$ cat src/rtl/xor4_bist.sv
// Built-in self test for a 4-input XOR: sweeps all 16 input vectors, holds each
// for HOLD clocks, and counts and captures mismatches on the z2 response.
module xor4_bist #(
   parameter int unsigned HOLD = 2
) (
   input  logic       clk,
   input  logic       rst,
   input  logic       start,
   input  logic       z2,
   output logic       x0,
   output logic       x1,
   output logic       x2,
   output logic       x3,
   output logic       busy,
   output logic       done,
   output logic       pass,
   output logic [4:0] err_cnt,
   output logic       fail_valid,
   output logic [3:0] fail_vec
);

   localparam int unsigned HCNT_W = 8;
   localparam int unsigned VEC_W  = 4;
   localparam int unsigned ERR_W  = 5;

   typedef enum logic [1:0] {IDLE, APPLY, DONE} state_t;

   state_t             state, state_n;
   logic [VEC_W-1:0]   vec, vec_n;
   logic [HCNT_W-1:0]  hcnt, hcnt_n;
   logic [ERR_W-1:0]   err_n;
   logic               fail_valid_n;
   logic [VEC_W-1:0]   fail_vec_n;
   logic               sample_c;
   logic               mismatch_c;

   assign sample_c   = (hcnt == HCNT_W'(HOLD - 1));
   assign mismatch_c = (z2 != (^vec));

   // Next-state and result bookkeeping
   always_comb begin
      state_n      = state;
      vec_n        = vec;
      hcnt_n       = hcnt;
      err_n        = err_cnt;
      fail_valid_n = fail_valid;
      fail_vec_n   = fail_vec;
      case (state)
         IDLE, DONE: begin
            if (start) begin
               state_n      = APPLY;
               vec_n        = '0;
               hcnt_n       = '0;
               err_n        = '0;
               fail_valid_n = 1'b0;
               fail_vec_n   = '0;
            end
         end
         APPLY: begin
            hcnt_n = hcnt + HCNT_W'(1);
            if (sample_c) begin
               if (mismatch_c) begin
                  err_n = err_cnt + ERR_W'(1);
                  if (!fail_valid) begin
                     fail_valid_n = 1'b1;
                     fail_vec_n   = vec;
                  end
               end
               hcnt_n = '0;
               if (vec == VEC_W'(15)) state_n = DONE;
               else                   vec_n   = vec + VEC_W'(1);
            end
         end
         default: state_n = IDLE;
      endcase
   end

   // State, counters and registered outputs (decoded from next state)
   always_ff @(posedge clk or posedge rst) begin
      if (rst) begin
         state      <= IDLE;
         vec        <= '0;
         hcnt       <= '0;
         err_cnt    <= '0;
         fail_valid <= 1'b0;
         fail_vec   <= '0;
         busy       <= 1'b0;
         done       <= 1'b0;
         pass       <= 1'b0;
         {x0, x1, x2, x3} <= '0;
      end else begin
         state      <= state_n;
         vec        <= vec_n;
         hcnt       <= hcnt_n;
         err_cnt    <= err_n;
         fail_valid <= fail_valid_n;
         fail_vec   <= fail_vec_n;
         busy       <= (state_n == APPLY);
         done       <= (state_n == DONE);
         pass       <= (state_n == DONE) && (err_n == '0);
         {x0, x1, x2, x3} <= (state_n == APPLY) ? vec_n : '0;
      end
   end

endmodule

$ cat config.mk
export PLATFORM = asap7
export DESIGN_NAME = xor4_bist
export DESIGN_NICKNAME = d
export VERILOG_FILES = /design/src/rtl/xor4_bist.sv
export SDC_FILE = /design/constraint.sdc
export NUM_CORES = 1
export LEC_CHECK = 0
export BUFFER_PORTS_ARGS = -buffer_cell BUFx2_ASAP7_75t_R
export CAP_MARGIN = 20
export CORE_MARGIN = 1
export CORE_UTILIZATION = 41
export CORNER = BC
export CTS_CLUSTER_DIAMETER = 15
export DETAILED_ROUTE_END_ITERATION = 8
export SYNTH_ARGS = -nofsm -noshare
export SYNTH_HDL_FRONTEND = slang
export SYNTH_SLANG_ARGS = --single-unit
$ cat constraint.sdc
# times in ps, capacitances in fF
create_clock -name clk -period 250 [get_ports clk]
set_input_delay 25 -clock clk [delete_from_list [all_inputs] [get_ports clk]]
set_output_delay 25 -clock clk [all_outputs]
set_load 1 [all_outputs]
# Word-level counts from Yosys, hierarchy flattened
# Cells that the tools add are included.
# op_classes
n_mux,25
n_eq_ne,11
reduce_logical,9
n_addsub,3
# ops
operator,n
4-bit two-way mux,8
8-bit two-way mux,2
4-bit one-hot mux with 2 select lines,2
8-bit one-hot mux with 2 select lines,1
5-bit two-way mux,3
5-bit one-hot mux with 2 select lines,1
8-bit by 1-bit adder with 8-bit output (second input constant),1
8-bit by 1-bit equality test with 1-bit output (second input constant),1
2-bit inequality test (second input constant),4
2-bit two-way mux,3
5-bit by 1-bit adder with 5-bit output (second input constant),1
5-bit zero test,1
5-bit AND reduction,1
4-bit by 1-bit adder with 4-bit output (second input constant),1
2-bit by 1-bit equality test with 1-bit output (second input constant),2
2-bit equality test (second input constant),2
4-bit equality test (second input constant),1
2-bit one-hot mux with 2 select lines,1
4-bit AND reduction,1
4-bit parity,1
1-bit two-way mux,3
2-bit zero test,1
1-bit one-hot mux with 2 select lines,1
2-bit AND reduction,1
other kinds (4),4
# word_totals
out_inout_bits,17
in_bits,4
elab_cells,61
register_bits,31

# Longest topological paths before layout
# Gate-level depths: netlist of the first run.
# logic_depth
ltp_word,7
depth_mapped,7
ltp_nobuf,5

# Worst setup path before layout of the first run
# Ideal clock, no wire load.
# synth_timing
path_kind,flip-flop to flip-flop
startpoint,register hcnt[3]
endpoint,register pass
period_less_slack_ps,200.0
path_buffers,0
stages_incl_launch_ff,6
t_arrival_ps,185.2
slack_ps,50.0
required_ps,235.2
setup_ps,14.8
path_cell_list,DFFASRHQNx1 AND4x1 AND5x1 AND2x2 AND5x1 OA211x2
# synth_via
elab_chain_cells,5
elab_cells_between_ends,8
cone_classes,2 x eq/ne; 4 x mux; 2 x reduce/logical
# synth_lines
item,line,rtl
from (decl),30,"logic [HCNT_W-1:0] hcnt, hcnt_n;"
from (signal assigned),94,hcnt <= hcnt_n;
8-bit by 1-bit equality test with 1-bit output (*),37,assign sample_c = (hcnt == HCNT_W'(HOLD - 1));
5-bit two-way mux or 2-bit two-way mux (tied branches),61,if (sample_c) begin
5-bit one-hot mux with 2 select lines or 2-bit one-hot mux with 2 select lines (tied branches),48,case (state)
5-bit zero test or 2-bit equality test (tied branches),100,pass <= (state_n == DONE) && (err_n == '0);
1-bit logical AND (*),100,
to (signal assigned),100,
to (decl),16,"output logic pass,"
# Mark *: on every way between the ends. The rest lies on a longest branch, timed or not.
# A chain may end at the register's enable or synchronous reset.

# Worst setup path after layout of the first run
# layout_timing
startpoint,register hcnt[2]
endpoint,register pass
# layout_via
elab_chain_cells,5
elab_cells_between_ends,8
cone_classes,2 x eq/ne; 4 x mux; 2 x reduce/logical
# layout_lines
item,line,rtl
8-bit by 1-bit equality test with 1-bit output,37,
2-bit two-way mux,61,
2-bit one-hot mux with 2 select lines,48,
via state_n[1],28,"state_t state, state_n;"
2-bit equality test,100,
1-bit logical AND,100,
# The timed path passes the listed nets, and every way through them passes these cells.

==> summary.md, run 1 <==
| Metric | Value |
|---|---|
| Status | `finished clean` |
| Type of the worst setup path | `reg -> reg` |
| Wire length of the first global-routing pass | `752 um` |
| Number of instances resized during post-cts repair | `0` |
| Unrepaired setup endpoints after global routing | `false` |
| WL/cell | `1.59 um` |
| Remaining antenna violation count after routing | `0` |
| Worst path max stage delay | `62 ps` |
| Final setup violating endpoints | `0` |
| Internal portion of total power | `0.598 mW` |
| Startpoint Class | `register` |
| Final cycle utilization of the critical path | `84.9%` |
| Post-place instance area | `28.8 um^2` |
| I/O Pins | `21` |
| Worst skew pair latency | `36 ps` |
| Fraction of power consumed by the clock network | `14.8%` |
| Area inside the core boundary | `58.8 um^2` |
| Die height | `9.85 um` |
| VDD IR max | `0.00554 V` |
| Worst clock skew | `2.85 ps` |
| Largest family of logic cells by synthesized area | `simple AND/OR/NAND/NOR gates` |
| Synth Instances | `183` |
| Switching fraction of total power | `41.4%` |
| XOR/XNOR Fraction of Synth Area | `4.56%` |
| Flip-flop and latch count after synthesis | `29` |
| Share of cells above drive strength 1 | `25.9%` |
| Transition time at the pin with the least slew margin | `176 ps` |
| Maximum root-to-sink buffer count | `2` |
| Sum of negative setup slack | `0 ps` |
| Total Die Area | `97.0 um^2` |
| Drt drc | `0` |
| Detailed Place HPWL | `341 um` |
| DRT M2 WL | `195 um` |
| Post-synthesis instance area | `25.3 um^2` |
| Global route total overflow | `0` |
| Rows | `28` |
| Crit-path cells | `AND4x1, AND5x1, BUFx3, AO21x1, OA31x2, OA211x2` |
| Largest net degree at the start of global routing | `30` |
| Via density per instance | `6.18` |
| Routed Wire Length | `459 um` |
| Number of filler cells placed in the layout | `349` |
| Count of antenna diodes in the layout | `0` |
| Compound-Gate Fraction of Synth Area | `18.7%` |
| Initial core utilization | `43.0%` |
| Worst min-delay path class | `in -> reg` |
| Buffers on Ports | `20` |
| Count of endpoints failing hold in the final timing report | `0` |
| Number of nets in the layout | `235` |
| Peak fanout along the critical path | `12` |
| Via count of the routed design | `1,781` |
| Total setup buffers inserted after CTS | `0` |
| Combined global-route utilization of all metal layers | `6.02%` |
| DRT Pass-1 Iters | `2` |
| Detail Route M4 WL | `29 um` |
| Share of power burned in registers | `32.3%` |
| Worst setup EP type | `register` |
| Required time of the worst setup path | `274 ps` |
| Hold-fix buffers at CTS | `0` |
| Proportion of synthesized chip area in sequential cells | `43.5%` |
| CTS tree | `built` |
| Post-synthesis average cell area | `0.138 um^2` |
| M3 Routed Length | `218 um` |
| Cell at the root of the clock tree | `BUFx2_ASAP7_75t_R` |
| Final RePlAce weighted congestion | `0.530` |
| Cell area power density | `34,200 nW/um^2` |
| Comb power frac | `52.9%` |
| Share of async-settable or async-resettable flops after synthesis | `100%` |
| Commonest non-fill, non-tap cells in the layout | `34 x INVx1_ASAP7_75t_R, 29 x DFFASRHQNx1_ASAP7_75t_R, 29 x TIEHIx1_ASAP7_75t_R, 25 x BUFx2_ASAP7_75t_R, 22 x AO21x1_ASAP7_75t_R` |
| Share of synthesized cell area in full adder, half adder and majority cells | `0%` |
| Final Max Slew Viols | `0` |
| Lkg Pwr | `14.3 nW` |
| Arrival time reported for the critical path endpoint | `237 ps` |
| Net switching power figure | `0.422 mW` |
| Number of global-route vias before repair | `1,595` |
| Slowest stage cell, crit path | `DFFASRHQNx1_ASAP7_75t_R` |
| Number of max-cap violations | `0` |
| Distinct cell type count after synthesis | `34` |
| Clock period minus final worst setup slack | `212 ps` |
| First-iteration detailed-routing DRC count | `26` |
| Maximum frequency from static timing analysis | `4.71 GHz` |
| Simple-gate area share of the yosys netlist | `22.9%` |
| Chip Width | `9.85 um` |
| Most frequent standard cell in the layout excluding fill and tap cells | `INVx1_ASAP7_75t_R` |
| Clock Sink Count | `29` |
| Depth of the CTS H-tree | `2` |
| Most used DFF post-synth | `DFFASRHQNx1_ASAP7_75t_R` |
| Tightest slew margin relative to the limit | `44.9%` |
| Post-route cell area | `29.8 um^2` |
| Ys Warns | `1` |
| Number of clock buffers inserted by TritonCTS | `5` |
| Area growth from synthesis to final layout | `17.8%` |
| Clk pin slew, worst setup/hold paths | `22 ps` |
-- state kept, by name, indices dropped and copies added, names as in the netlist --
signal and cells:
pass 1, x3 1, x2 1, done 1, vec 4, fail_valid 1, err_cnt 5, state 1
x0 1, hcnt 8, x1 1, fail_vec 4
-- path summary, 6_finish.rpt --
check / startpoint / end / slack [ps] / cells past startpoint
worst max-delay path: hcnt[2]$_DFFE_PP0P_ / pass$_DFF_PP0_ / 38 / 6
worst min-delay path: start / err_cnt[1]$_DFF_PP0_ / 11 / 3
worst max register to register: hcnt[2]$_DFFE_PP0P_ / pass$_DFF_PP0_ / 38 / 6
worst min register to register: err_cnt[1]$_DFF_PP0_ / err_cnt[1]$_DFF_PP0_ / 48 / 1
max in group asynchronous: rst / vec[1]$_DFF_PP0_ / 191 / 2
min in group asynchronous: rst / err_cnt[0]$_DFF_PP0_ / 30 / 2
-- routing by layer --
metal | up-vias | GRT usage, % | share of wire [%]
M1 | 694 | - | -
M5 | 0 | 2.04 | 3.3
M3 | 76 | 11.3 | 47
M2 | 996 | 14.0 | 42
M7 | - | 0 | 0
M4 | 15 | 2.08 | 6.3
M6 | 0 | 0 | 0
-- synth_stat cells, types with 2 or more instances --
library cell | instances | area, um^2
XNOR2x1_ASAP7_75t_R | 2 | 0.350
OAI21x1_ASAP7_75t_R | 3 | 0.350
OR3x1_ASAP7_75t_R | 4 | 0.350
NOR2x1_ASAP7_75t_R | 6 | 0.525
AO21x1_ASAP7_75t_R | 22 | 1.92
AND5x1_ASAP7_75t_R | 8 | 0.933
AND2x2_ASAP7_75t_R | 8 | 0.700
DFFASRHQNx1_ASAP7_75t_R | 29 | 11.0
XNOR2x2_ASAP7_75t_R | 4 | 0.642
AND3x1_ASAP7_75t_R | 10 | 0.875
OR2x2_ASAP7_75t_R | 2 | 0.175
BUFx3_ASAP7_75t_R | 4 | 0.350
OA21x2_ASAP7_75t_R | 2 | 0.204
AO32x1_ASAP7_75t_R | 4 | 0.467
BUFx6f_ASAP7_75t_R | 3 | 0.437
BUFx2_ASAP7_75t_R | 2 | 0.146
AND4x1_ASAP7_75t_R | 2 | 0.204
NAND2x1_ASAP7_75t_R | 7 | 0.612
OA31x2_ASAP7_75t_R | 3 | 0.656
OA211x2_ASAP7_75t_R | 4 | 0.467
OR5x1_ASAP7_75t_R | 5 | 0.583
INVx1_ASAP7_75t_R | 34 | 1.49
OR4x1_ASAP7_75t_R | 4 | 0.408
-- power groups by stage --
stage,Clock [mW],Combinational (mW),Sequential [mW]
after floorplan,0,0.508,0.315
after global routing,0.158,0.565,0.336
final,0.151,0.539,0.329
after CTS,0.154,0.541,0.330
after detailed placement,0,0.540,0.335
after global placement,0,0.539,0.335
-- through the flow --
| stage | worst slack (ps) | power, mW | hold WS (ps) | cells | util (%) |
|---|---|---|---|---|---|
| floorplan | 50.0 | 0.823 | 36.5 | 211 | - |
| global placement | 42.1 | 0.873 | 46.6 | 280 | 49.0 |
| detailed placement | 40.4 | 0.874 | 47.3 | 280 | 49.0 |
| CTS | 38.1 | 1.02 | 10.6 | 288 | 50.6 |
| global route | 33.7 | 1.06 | 9.63 | 288 | 50.6 |
| finish | 37.7 | 1.02 | 11.4 | 288 | 50.6 |
-- cells by family (layout without fill, tap and decap cells) --
family | after synthesis | count (layout)
AO/OA/AOI/OAI | 42 | 42
XOR/XNOR | 7 | 7
buffers and inverters | 45 | 66
flip-flops | 29 | 29
other | 1 | 29
AND/OR/NAND/NOR | 59 | 59
-- area by class of cell --
cell class	count	area (um^2)	share of cell area, %
tie	29	1.27	4.26
timing repair buffer	22	1.63	5.48
tap	56	1.63	5.48
inverter	36	1.63	5.48
sequential	29	11.0	36.9
multi-input combinational	108	11.7	39.2
clock buffer	8	0.948	3.18
-- critical path: cells and delay by family (launching register included) --
kind	cells	cell delay, ps
AO/OA/AOI/OAI	3	57
flip-flops	1	62
buffers and inverters	1	22
AND/OR/NAND/NOR	2	59
No activity file was read; power rests on OpenSTA's default activity.
==> run 2: changes to the inputs <==
- clock period: 250 -> 195 ps (I/O delays scaled with it)
==> run 2 against run 1 <==
Cell area grew 7.4%; register-to-register slack lost 33 ps; clock power shrank 3%; fmax grew 12%; routed wire length grew 5.2%; critical path type unchanged; critical path depth is the same; worst hold slack lost 9.4 ps; via count grew 5.4%.
==> summary.md, run 2 (synthesis results as in run 1) <==
| Metric | Value |
|---|---|
| Status | `finished clean` |
| Number of global-route vias before repair | `1,735 (+8.8%)` |
| Worst setup slack before clock tree synthesis | `2.43 ps (-38.0 ps)` |
| Reg2reg setup slack | `5 ps (-33 ps)` |
| Count of endpoints failing hold in the final timing report | `0 (unchanged)` |
| Depth of the CTS H-tree | `2 (unchanged)` |
| Drt drc | `0 (unchanged)` |
| Worst clock skew | `2.99 ps (+0.136 ps)` |
| Required time of the worst setup path | `218 ps (-56 ps)` |
| Sum of negative setup slack | `0 ps (unchanged)` |
| Comb power frac | `62.4% (+9.5 points)` |
| Routed Wire Length | `483 um (+5.2%)` |
| Wire length of the first global-routing pass | `801 um (+6.5%)` |
| Register with the most flip-flops | `hcnt` |
| Share of cells above drive strength 1 | `32.8% (+7.0 points)` |
| Number of max-cap violations | `0 (unchanged)` |
| Clock Sink Count | `29 (unchanged)` |
| DRT Pass-1 Iters | `3 (+1)` |
| Tightest slew margin relative to the limit | `77.0% (+32 points)` |
| Final RePlAce weighted congestion | `0.538 (+1.3%)` |
| Worst setup EP type | `register` |
| Commonest non-fill, non-tap cells in the layout | `34 x INVx1_ASAP7_75t_R, 29 x DFFASRHQNx1_ASAP7_75t_R, 29 x TIEHIx1_ASAP7_75t_R, 26 x BUFx2_ASAP7_75t_R, 24 x BUFx3_ASAP7_75t_R` |
| Worst path max stage delay | `50 ps (-12 ps)` |
| Buffers on Ports | `20 (unchanged)` |
| Lkg Pwr | `16.7 nW (+17%)` |
| Most used cell, CP | `XNOR2x1_ASAP7_75t_R` |
| Number of nets in the layout | `259 (+10%)` |
| Count of antenna diodes in the layout | `0 (unchanged)` |
| Cell area power density | `44,700 nW/um^2 (+31%)` |
| WL/cell | `1.55 um (-2.9%)` |
| Count of cells along the worst register-to-register path | `6 (unchanged)` |
| Chip Width | `9.85 um (unchanged)` |
| Via count of the routed design | `1,877 (+5.4%)` |
| Combined global-route utilization of all metal layers | `6.47% (+0.45 points)` |
| Number of instances resized during post-cts repair | `0 (unchanged)` |
| Peak fanout along the critical path | `5 (-7)` |
| Reg2Reg Launch Point | `vec[2]$_DFF_PP0_` |
| Most frequent standard cell in the layout excluding fill and tap cells | `INVx1_ASAP7_75t_R` |
| Area inside the core boundary | `58.8 um^2 (unchanged)` |
| Fraction of power consumed by the clock network | `10.2% (-4.6 points)` |
| Maximum root-to-sink buffer count | `2 (unchanged)` |
| First-iteration detailed-routing DRC count | `34 (+31%)` |
| Via density per instance | `6.02 (-2.7%)` |
| Top cell family by delay on the critical path | `XOR/XNOR gates` |
| VDD IR max | `0.00772 V (+39%)` |
| CTS tree | `built` |
| Area growth from synthesis to final layout | `26.6%` |
| Crit-path cells | `XNOR2x1, XNOR2x2, XNOR2x1, BUFx6f, AO32x1, OAI21x1` |
| Share of power burned in registers | `27.4% (-4.9 points)` |
| Unrepaired setup endpoints after global routing | `false` |
| Final cycle utilization of the critical path | `97.6% (+13 points)` |
| Slowest stage cell, crit path | `DFFASRHQNx1_ASAP7_75t_R` |
| Cell at the root of the clock tree | `BUFx2_ASAP7_75t_R` |
| Startpoint Class | `register` |
| Clock period minus final worst setup slack | `190 ps (-22.0 ps)` |
| Rows | `28 (unchanged)` |
| Final Max Slew Viols | `0 (unchanged)` |
| Total Die Area | `97.0 um^2 (unchanged)` |
| Detailed Place HPWL | `373 um (+9.2%)` |
| Final setup violating endpoints | `0 (unchanged)` |
| Global route total overflow | `0 (unchanged)` |
| Capture instance of the worst register-to-register path | `err_cnt[1]$_DFF_PP0_` |
| Biggest regs | `hcnt: 8 flops, err_cnt: 5 flops` |
| Post-layout worst setup margin | `4.68 ps (-33.0 ps)` |
| Arrival time reported for the critical path endpoint | `213 ps (-23 ps)` |
| Number of flip-flops in the largest register | `8 (unchanged)` |
| Internal portion of total power | `0.844 mW (+41%)` |
| Initial core utilization | `43.0% (unchanged)` |
| Remaining antenna violation count after routing | `0 (unchanged)` |
| Number of filler cells placed in the layout | `320 (-8.3%)` |
| Largest net degree at the start of global routing | `30 (unchanged)` |
| Number of clock buffers inserted by TritonCTS | `5 (unchanged)` |
| Buf+Inv Stages, Crit Path | `1 (unchanged)` |
| Clk pin slew, worst setup/hold paths | `21 ps (about the same)` |
| Worst skew pair latency | `37 ps (about the same)` |
| Worst min-delay path class | `in -> async` |
| Die height | `9.85 um (unchanged)` |
| Transition time at the pin with the least slew margin | `73.6 ps (-103 ps)` |
| Net switching power figure | `0.587 mW (+39%)` |
| I/O Pins | `21 (unchanged)` |
| Switching fraction of total power | `41.0% (-0.35 points)` |
| Maximum frequency from static timing analysis | `5.25 GHz (+12%)` |
| Type of the worst setup path | `reg -> reg` |
==> run 2: worst min-delay path, stage by stage <==
cell               delay (ps)
BUFx2_ASAP7_75t_R          11
INVx1_ASAP7_75t_R           5
BUFx3_ASAP7_75t_R          29
==> run 2: per-stage QoR <==
stage | instance area [um^2] | instances | utilization, % | hold WS (ps) | power (mW)
detailed placement | 30.9 | 301 | 52.6 | 45.0 | 1.21
floorplan | 26.7 | 211 | - | 31.0 | 1.06
global route | 32.0 | 312 | 54.4 | 2.29 | 1.49
finish | 32.0 | 312 | 54.4 | 2.06 | 1.43
global placement | 30.9 | 301 | 52.6 | 44.9 | 1.21
CTS | 31.7 | 310 | 54.0 | 3.59 | 1.40
==> run 2: metal layers <==
metal  part of all wire, %  routed length, um  global-route usage [%]
M7                       0                  0                       0
M6                       0                  0                       0
M5                     4.3                 21                    2.60
M4                     7.7                 37                    2.25
M3                      48                232                    12.4
M2                      40                191                    14.4
==> run 2: power by group through the flow <==
| stage | clock (mW) | sequential, mW | combinational (mW) |
|---|---|---|---|
| 2_1_floorplan | 0 | 0.404 | 0.661 |
| 3_3_place_gp | 0 | 0.397 | 0.812 |
| 3_5_place_dp | 0 | 0.399 | 0.816 |
| 4_1_cts | 0.148 | 0.392 | 0.859 |
| 5_1_grt | 0.155 | 0.398 | 0.933 |
| 6_report | 0.146 | 0.392 | 0.893 |
==> run 2: worst max-delay path by stage <==
stage	startpoint	to	depth (start not counted)
floorplan	vec[2]$_DFF_PP0_	fail_vec[0]$_DFFE_PP0P_	7
detailed placement	vec[2]$_DFF_PP0_	pass$_DFF_PP0_	5
global route	vec[2]$_DFF_PP0_	err_cnt[1]$_DFF_PP0_	6
finish	vec[2]$_DFF_PP0_	err_cnt[1]$_DFF_PP0_	6
CTS	vec[2]$_DFF_PP0_	err_cnt[1]$_DFF_PP0_	6
global placement	vec[2]$_DFF_PP0_	pass$_DFF_PP0_	5
==> run 2: timing repair <==
item | CTS | global route
setup buffers | 1 | 1
setup endpoints to repair | 1 | 3
hold buffers | 0 | 0
gates cloned | 0 | 1
hold endpoints to repair | 0 | 0
pin swaps | 2 | 3
==> run 2: layout make-up <==
| type | count | area (um^2) | area share, % |
|---|---|---|---|
| repair buffers | 45 | 3.70 | 11.6 |
| tie cells | 29 | 1.27 | 3.97 |
| inverters | 36 | 1.63 | 5.10 |
| multi-input cells | 109 | 12.1 | 37.7 |
| clock buffers | 7 | 0.612 | 1.91 |
| clock inverters | 1 | 0.0729 | 0.228 |
| flip-flops and latches | 29 | 11.0 | 34.4 |
| well taps | 56 | 1.63 | 5.10 |
